==> src/rtl/issue_scoreboard.sv <==
// +----------------------------------------------------------------------------+
// | issue_scoreboard: register busy-bit scoreboard, in-flight limit and HALT     |
// | drain sequencing. Optional macro: ISSUE_SCOREBOARD_BYPASS_EN.               |
// | Revision: 1.0                                                               |
// +----------------------------------------------------------------------------+
`default_nettype none

module issue_scoreboard #(
  parameter int NUM_REGS     = 32,
  parameter int MAX_INFLIGHT = 4,
  parameter int CNT_W        = 3
) (
  input  logic                clk,
  input  logic                rst,
  input  logic                id_valid,
  input  logic [5:0]          id_opcode,
  input  logic [4:0]          id_rs,
  input  logic [4:0]          id_rt,
  input  logic [4:0]          id_rd,
  output logic                id_ready,
  input  logic                wb_valid,
  input  logic [4:0]          wb_rd,
  output logic                issue_valid,
  output logic [4:0]          issue_rd,
  output logic                issue_wen,
  output logic [NUM_REGS-1:0] busy_mask,
  output logic [CNT_W-1:0]    inflight,
  output logic                halted,
  output logic                sb_error
);

  localparam logic [5:0]       C_OP_R    = 6'b000000;
  localparam logic [5:0]       C_OP_J    = 6'b000010;
  localparam logic [5:0]       C_OP_HALT = 6'b111111;
  localparam logic [CNT_W-1:0] C_MAX_INF = CNT_W'(MAX_INFLIGHT);

  typedef enum logic [1:0] {
    ST_RUN    = 2'd0,
    ST_DRAIN  = 2'd1,
    ST_HALTED = 2'd2
  } state_t;

  state_t              state_q, state_d;
  logic [NUM_REGS-1:0] busy_q, busy_d;
  logic [CNT_W-1:0]    inflight_q, inflight_d;
  logic                issue_valid_q, issue_valid_d;
  logic [4:0]          issue_rd_q, issue_rd_d;
  logic                issue_wen_q, issue_wen_d;
  logic                sb_error_q, sb_error_d;

  logic                is_r, is_j, is_halt, reads_rs, reads_rt, wen, hazard, fire;
  logic [4:0]          dest;
  logic                wb_hit, wb_spurious;
  logic [NUM_REGS-1:0] wb_clr, haz_busy;
  logic [CNT_W-1:0]    haz_inflight;

  // Decode and writeback qualification
  always_comb begin
    is_r     = (id_opcode == C_OP_R);
    is_j     = (id_opcode == C_OP_J);
    is_halt  = (id_opcode == C_OP_HALT);
    reads_rs = ~is_j & ~is_halt;
    reads_rt = is_r;
    if (is_r)
      dest = id_rd;
    else if (is_j || is_halt)
      dest = 5'd0;
    else
      dest = id_rt;
    wen = (dest != 5'd0);

    wb_hit      = wb_valid && (wb_rd != 5'd0) && busy_q[wb_rd];
    wb_spurious = wb_valid && (wb_rd != 5'd0) && !busy_q[wb_rd];
    wb_clr      = '0;
    if (wb_hit)
      wb_clr[wb_rd] = 1'b1;
  end

  // Hazard view: with bypass, a retiring writeback already counts as free
  always_comb begin
`ifdef ISSUE_SCOREBOARD_BYPASS_EN
    haz_busy     = busy_q & ~wb_clr;
    haz_inflight = inflight_q - CNT_W'(wb_hit);
`else
    haz_busy     = busy_q;
    haz_inflight = inflight_q;
`endif
    hazard = (reads_rs && haz_busy[id_rs]) ||
             (reads_rt && haz_busy[id_rt]) ||
             (wen && haz_busy[dest]) ||
             (wen && (haz_inflight == C_MAX_INF));
    id_ready = (state_q == ST_RUN) && !hazard;
    fire     = id_valid && id_ready;
  end

  always_comb begin
    busy_d = busy_q & ~wb_clr;
    // Set after clear so a same-register set/clear leaves the bit busy
    if (fire && wen)
      busy_d[dest] = 1'b1;
    inflight_d    = inflight_q + CNT_W'(fire && wen) - CNT_W'(wb_hit);
    issue_valid_d = fire;
    issue_rd_d    = (fire && wen) ? dest : 5'd0;
    issue_wen_d   = fire && wen;
    sb_error_d    = sb_error_q || wb_spurious;

    state_d = state_q;
    case (state_q)
      ST_RUN:
        if (fire && is_halt)
          state_d = ST_DRAIN;
      ST_DRAIN:
        if ((inflight_q == '0) || ((inflight_q == CNT_W'(1)) && wb_hit))
          state_d = ST_HALTED;
      ST_HALTED:
        state_d = ST_HALTED;
      default:
        state_d = ST_RUN;
    endcase
  end

  always_ff @(posedge clk) begin
    if (rst) begin
      state_q       <= ST_RUN;
      busy_q        <= '0;
      inflight_q    <= '0;
      issue_valid_q <= 1'b0;
      issue_rd_q    <= 5'd0;
      issue_wen_q   <= 1'b0;
      sb_error_q    <= 1'b0;
    end else begin
      state_q       <= state_d;
      busy_q        <= busy_d;
      inflight_q    <= inflight_d;
      issue_valid_q <= issue_valid_d;
      issue_rd_q    <= issue_rd_d;
      issue_wen_q   <= issue_wen_d;
      sb_error_q    <= sb_error_d;
    end
  end

  assign issue_valid = issue_valid_q;
  assign issue_rd    = issue_rd_q;
  assign issue_wen   = issue_wen_q;
  assign busy_mask   = busy_q;
  assign inflight    = inflight_q;
  assign halted      = (state_q == ST_HALTED);
  assign sb_error    = sb_error_q;

endmodule

`default_nettype wire

==> config.mk <==
export PLATFORM = ihp-sg13g2
export DESIGN_NAME = issue_scoreboard
export DESIGN_NICKNAME = d
export VERILOG_FILES = /design/src/rtl/issue_scoreboard.sv
export SDC_FILE = /design/constraint.sdc
export NUM_CORES = 1
export LEC_CHECK = 0
export ABC_AREA = 1
export BUFFER_PORTS_ARGS = -buffer_cell sg13g2_buf_2
export CORE_AREA = 20 20 167 170
export DETAILED_ROUTE_END_ITERATION = 12
export DIE_AREA = 0 0 187 190
export HOLD_SLACK_MARGIN = 0.08
export PLACE_DENSITY = 0.47
export SYNTH_ARGS = -nofsm -noshare
export SYNTH_HDL_FRONTEND = slang
export SYNTH_SLANG_ARGS = --single-unit
==> constraint.sdc <==
create_clock -name clk -period 1.7 [get_ports clk]
set_clock_uncertainty 0.05 [all_clocks]
set_input_delay 0.17 -clock clk [delete_from_list [all_inputs] [get_ports clk]]
set_output_delay 0.17 -clock clk [all_outputs]
set_load 0.03 [all_outputs]
==> impl_metrics.toml, run 1 <==
[placed_design]
dpl.hpwl_mm = 18.5
place_ws_ns = -0.561
io_buffers = 73
dpl_cell_area_um2 = 8680
routabilityCongestion = 0.505

[floorplan]
fp.dieArea_um2 = 35500
tap_cells = 0
io_pins = 75
core_um2 = 21000
num_rows = 38
start_util_pct = 30.2
die_w_um = 187
die_h_um = 190

[critical_path]
crit_type = "input port to flip-flop"
slowest_delay_ns = 0.13
crit_path_frequent_cell = "nand2_2"
cp_max_fo = 8
start_kind = "input port"
critPathCaptureType = "flip-flop"
cp_slowest_cell = "nor2b_2"
required_ns = 1.71
path_cells = "buf_2 > nand2b_2 > nor2_2 > buf_8 > nor2_2 > nand2_2 > nand2_2 > buf_2 > nor2_2 > nand2_2 > nand2_2 > nor2_2 > nor2_2 > nor2_1 > nor2b_2 > nand2_2 > buf_1 > nor4_2 > nand2_2 > a21oi_2 > nand2_2 > nand3_1 > nand2_1 > nor2b_1"
critical_path_arrival_ns = 2.03

[sta]
timing.slew.headroom_pct = 90.8
hold_viol = 0
finalMaxSlewViolations = 0
rsz0062_at_grt = "yes"
timing.hold.ws_ns = 0.108
finalCriticalPeriod_ns = 2.02
tightest_slew_ns = 0.231
setup_viol = 43
fmax_ghz = 0.494
drv_fanout = 0
period_share_pct = 119
worst_slack_ns = -0.322

[yosys]
ys_ff_latch = 44
synth_area_um2 = 6350
ys_warn_count = 1
seq_area_frac_synth_pct = 34.0
ys.flop_type = "dfrbpq_1"
synthCells = 532
synth_cell_types = 28
synth.area.top_cells = "dfrbpq_1 34%, nand3_1 11%, a22oi_1 7.5%"
avgSynthCellArea_um2 = 11.9
yosysTopAreaCellShare_pct = 34.0
synth_area_leader_cell = "dfrbpq_1"

[clock_tree]
root_buffer = "buf_8"
numCtsBuffers = 9
clockBufferDepth = 2
clkTransAtPathRegs_ns = 0.03
cts_tree = "done"
clock_latency_ns = 0.18
h-tree-depth = 3
cts.sinks = 44

[power]
power_density_nw_per_um2 = 277
p_leak_uw = 0.756
ir_worst_vdd_uv = 5090

[detailed_routing]
drc = 0
wl_metal4_mm = 1.19
wl_metal2_mm = 11.1
wl_mm = 22.5
ant_nets = 0
viasPerCell = 5.67
wl_per_cell_um = 26.7
dr_wl_metal3_mm = 10.2
num_vias = 4779
drtIter0Drc = 288
drtPass1Iterations = 5

[global_route]
grt_overflow = 0
grt_usage_pct = 8.43
grt_max_degree = 9
grt_pass1_vias = 4699
grt_pass1_wl_mm = 33.4
antenna_found_initial = 0

[run_status]
failed_checks = "negative setup slack"
status = "finished, violations left"

[final_layout]
final_util_pct = 45.2
design_area_um2 = 9500
drive_gt1_share_pct = 26.5
nets = 871
diodes = 0
syn_to_final_growth_pct = 49.7
nFillCells = 1413

[job]
maxCapViolCount = 0

[min_path]
hold_path.class = "input port to flip-flop"
-- routing by layer --
metal	vias up	part of all wire, %	GRT usage, %
Metal1	2422	-	-
Metal3	158	45	13.7
Metal2	2197	49	20.1
Metal4	2	5.3	0.521
Metal5	-	0.044	0
-- cells in the final DEF, fill, tap and decap left out, drive strengths merged --
cell / instances
and3: 1
o21ai: 40
buf: 287
a22oi: 44
a221oi: 1
a21o: 1
tielo: 1
nor4: 2
nand2: 82
xor2: 1
tiehi: 44
nor2b: 15
xnor2: 1
dfrbpq: 44
nand3b: 2
nand4: 1
a21oi: 45
nor3: 13
inv: 60
nor2: 80
nand2b: 3
nand3: 74
dlygate4sd3: 1
-- layout make-up --
type                       count  area [µm²]  share of cell area (%)
timing repair buffer         279        2620                    27.6
clock inverter                 4        21.8                   0.229
inverter                      56         318                    3.34
multi-input combinational    406        3840                    40.4
sequential                    44        2160                    22.7
tie                           45         327                    3.44
clock buffer                   9         212                    2.23
-- repair_timing --
action / CTS / global route
pin swaps: 38 / 22
gates resized for setup: 38 / 27
hold buffers: 1 / 0
setup buffers: 15 / 14
endpoints found under the hold margin: 1 / 0
endpoints found under the setup margin: 43 / 44
-- cells in the mapped netlist (all sizes together) (2+ instances only) --
library cell	count
nand2	82
nor2	80
nand3	74
inv	56
a21oi	45
a22oi	44
dfrbpq	44
o21ai	40
buf	24
nor2b	15
nor3	13
nand2b	3
nand3b	2
nor4	2
-- power breakdown --
| group | total [µW] | switching (µW) | internal (µW) |
|---|---|---|---|
| sequential | 1440 | 11.0 | 1430 |
| clock | 695 | 298 | 396 |
| combinational | 495 | 284 | 210 |
-- path summary, 6_finish.rpt --
kind	startpoint	endpoint	slack [ns]	cells after the start
max reg2reg	busy_mask[17]	inflight[2]	-0.11	17
max	id_opcode[1]	inflight[2]	-0.32	24
min reg2reg	sb_error	sb_error	0.25	2
min	rst	inflight[0]	0.11	2
-- per-stage QoR --
step | power, µW | setup TNS, ns | std cells
3_5_place_dp | 1880 | -18.62 | 802
5_1_grt | 2740 | -16.09 | 843
2_1_floorplan | 1680 | -6.14 | 575
6_report | 2630 | -9.96 | 843
4_1_cts | 2620 | -6.74 | 830
3_3_place_gp | 1880 | -18.27 | 801
-- cells by family after synthesis --
group / count (synthesis) / share of synthesized area [%]
AND/OR/NAND/NOR: 273 / 37.1
AO/OA/AOI/OAI: 131 / 20.4
buffers and inverters: 80 / 7.84
flip-flops: 44 / 34.0
XOR/XNOR: 2 / 0.458
other: 2 / 0.229
-- critical path: cells and delay by family --
kind	cells	cell delay, ns
and+or+nand+nor	19	1.40
buffers and inverters	4	0.35
AOI/OAI and AO/OA	1	0.10
-- flip-flops by register name, indices dropped and copies added (netlist names) --
signal,count
issue_valid,1
issue_wen,1
inflight,3
sb_error,1
state_q,2
busy_mask,31
issue_rd,5
(Power assumes the default switching activity.)
==> inputs of run 2 (changes only) <==
--- a/config.mk
+++ b/config.mk
@@ -10,6 +10,7 @@
 export CORE_AREA = 20 20 167 170
 export DETAILED_ROUTE_END_ITERATION = 12
 export DIE_AREA = 0 0 187 190
+export GPL_TIMING_DRIVEN = 0
 export HOLD_SLACK_MARGIN = 0.08
 export PLACE_DENSITY = 0.47
 export SYNTH_ARGS = -nofsm -noshare
==> run 2 against run 1 <==
Compared with the run above:
- the run still ends with negative setup slack unresolved
- die area stayed put
- via count is 6.8% lower
- cell count down 11%
- count of clock-buffer cells in the layout unchanged
- global-route usage fell by 0.12 points
- total power shrank 1.3%
- core utilization is 3.4 points lower
- first-iteration DRC count up 17%
- register-to-register slack worse by 0.08 ns
- combinational power fell by 7.1%
- sequential power is essentially flat
- routed wire length shrank 1.8%
- critical path type unchanged
==> impl_metrics.toml, run 2 (synthesized netlist as in run 1, its figures left out) <==
[min_path]
worstHoldPathCells = 2
hold_path.class = "input port to flip-flop"
holdCritStartpoint = "rst"
hold_end = "busy_mask[8]"

[critical_path]
r2r_start = "busy_mask[5]"
rrSetupSlack_ns = -0.19
r2r_cells = 16
cp_max_fo = 5
timing.rr.end = "inflight[1]"
crit_type = "input port to flip-flop"
critical_path_arrival_ns = 1.98
critPathCaptureType = "flip-flop"
required_ns = 1.70
path_cells = "buf_2 > nand2_2 > nor3_2 > nor2_2 > buf_1 > a21oi_2 > nor2_2 > nand2_2 > nand2_2 > nor2_2 > nor2_2 > nor2_2 > nand3_1 > nor2b_2 > nand4_1 > nand2_2 > xnor2_1 > buf_1 > o21ai_1 > nor2b_1"
crit_path_frequent_cell = "nor2_2"
slowest_delay_ns = 0.16
cp_slowest_cell = "nand4_1"
start_kind = "input port"

[clock_tree]
clock_latency_ns = 0.18
numCtsBuffers = 9
cts_tree = "done"
h-tree-depth = 3
root_buffer = "buf_8"
cts.sinks = 44
clkTransAtPathRegs_ns = 0.03
clockBufferDepth = 2

[final_layout]
final_cell_mix = "82 x buf_1, 78 x buf_2, 74 x nand3_1"
final_util_pct = 41.7
diodes = 0
nFillCells = 1412
drive_gt1_share_pct = 27.7
largest_reg_flops = 31
syn_to_final_growth_pct = 38.3
final_common_cell = "buf_1"
nets = 776

[sta]
fmax_ghz = 0.506
hold_viol = 0
setup_viol = 43
finalMaxSlewViolations = 0
timing.hold.ws_ns = 0.151
worst_slack_ns = -0.278
timing.slew.headroom_pct = 83.7
period_share_pct = 116
rsz0062_at_grt = "yes"
drv_fanout = 0
finalCriticalPeriod_ns = 1.98
tightest_slew_ns = 0.408

[floorplan]
die_w_um = 187
tap_cells = 0
num_rows = 38
die_h_um = 190
core_um2 = 21000
fp.dieArea_um2 = 35500
io_pins = 75
start_util_pct = 30.2

[global_route]
antenna_found_initial = 0
grt_max_degree = 9
metal2_usage_pct = 20.0
grt_pass1_vias = 4481
grt.busiest_layer = "Metal2"
grt_overflow = 0
grt_pass1_wl_mm = 32.6
metal4_usage_pct = 0.422
metal3_usage_pct = 13.2
grt_usage_pct = 8.31

[power]
ir_worst_vdd_uv = 4060
p_leak_uw = 0.799
total_power_uw = 2600
power_density_nw_per_um2 = 296

[placed_design]
io_buffers = 69
place_ws_ns = -0.850
dpl.hpwl_mm = 16.5
routabilityCongestion = 0.503

[run_status]
failed_checks = "negative setup slack"
status = "finished, violations left"

[detailed_routing]
ant_nets = 0
wl_per_cell_um = 29.6
wl_metal2_mm = 10.9
drc = 0
wl_metal4_mm = 1.32
dr_wl_metal3_mm = 9.74
drtIter0Drc = 337
wl_mm = 22.1
num_vias = 4452
viasPerCell = 5.95
drtPass1Iterations = 4

[job]
maxCapViolCount = 0
==> run 2: how the worst max path moves through the flow <==
stage          depth (start not counted)  slack (ns)            end          from
2_1_floorplan                         19       -0.22   busy_mask[1]  id_opcode[2]
3_3_place_gp                          19       -0.81    inflight[2]  id_opcode[5]
3_5_place_dp                          21       -0.85  busy_mask[19]  id_opcode[2]
4_1_cts                               22       -0.18    inflight[2]  id_opcode[2]
5_1_grt                               22       -0.42    inflight[1]  id_opcode[4]
6_report                              20       -0.28    inflight[1]  id_opcode[4]
==> run 2: what timing repair did <==
item | CTS | global route
pin swaps | 35 | 19
endpoints found under the setup margin | 44 | 43
setup buffers | 74 | 7
hold buffers | 0 | 0
endpoints found under the hold margin | 0 | 0
resized for setup | 76 | 9
==> run 2: cell type report <==
class / count / area (µm²) / share of cell area [%]
Clock inverter: 4 / 21.8 / 0.248
Buffer: 24 / 205 / 2.34
Clock buffer: 9 / 212 / 2.42
Sequential cell: 44 / 2160 / 24.6
Tie cell: 45 / 327 / 3.72
Multi-Input combinational cell: 406 / 3850 / 43.9
Timing Repair Buffer: 160 / 1670 / 19.1
Inverter: 56 / 323 / 3.68
==> run 2: worst max-delay path, delay by kind of cell <==
family | cells | cell delay, ns
compound gates | 2 | 0.23
buf+inv | 3 | 0.24
xor+xnor | 1 | 0.13
simple gates | 14 | 1.19
==> run 2: per-layer routing <==
metal	vias up	part of all wire (%)
Metal1	2229	-
Metal2	2034	49
Metal3	182	44
Metal4	7	6.0
Metal5	-	0.58
==> run 2: power by group <==
part | internal (µW) | switching [µW]
combinational | 188 | 271
clock | 396 | 293
sequential | 1430 | 17.2
total | 2020 | 581
==> run 2: stage by stage <==
stage / setup TNS (ns) / cell area [µm²] / instances
6_report: -8.61 / 8770 / 748
4_1_cts: -5.42 / 8730 / 748
5_1_grt: -14.43 / 8770 / 748
2_1_floorplan: -6.14 / 6700 / 575
3_3_place_gp: -30.12 / 7320 / 644
3_5_place_dp: -32.49 / 7450 / 662
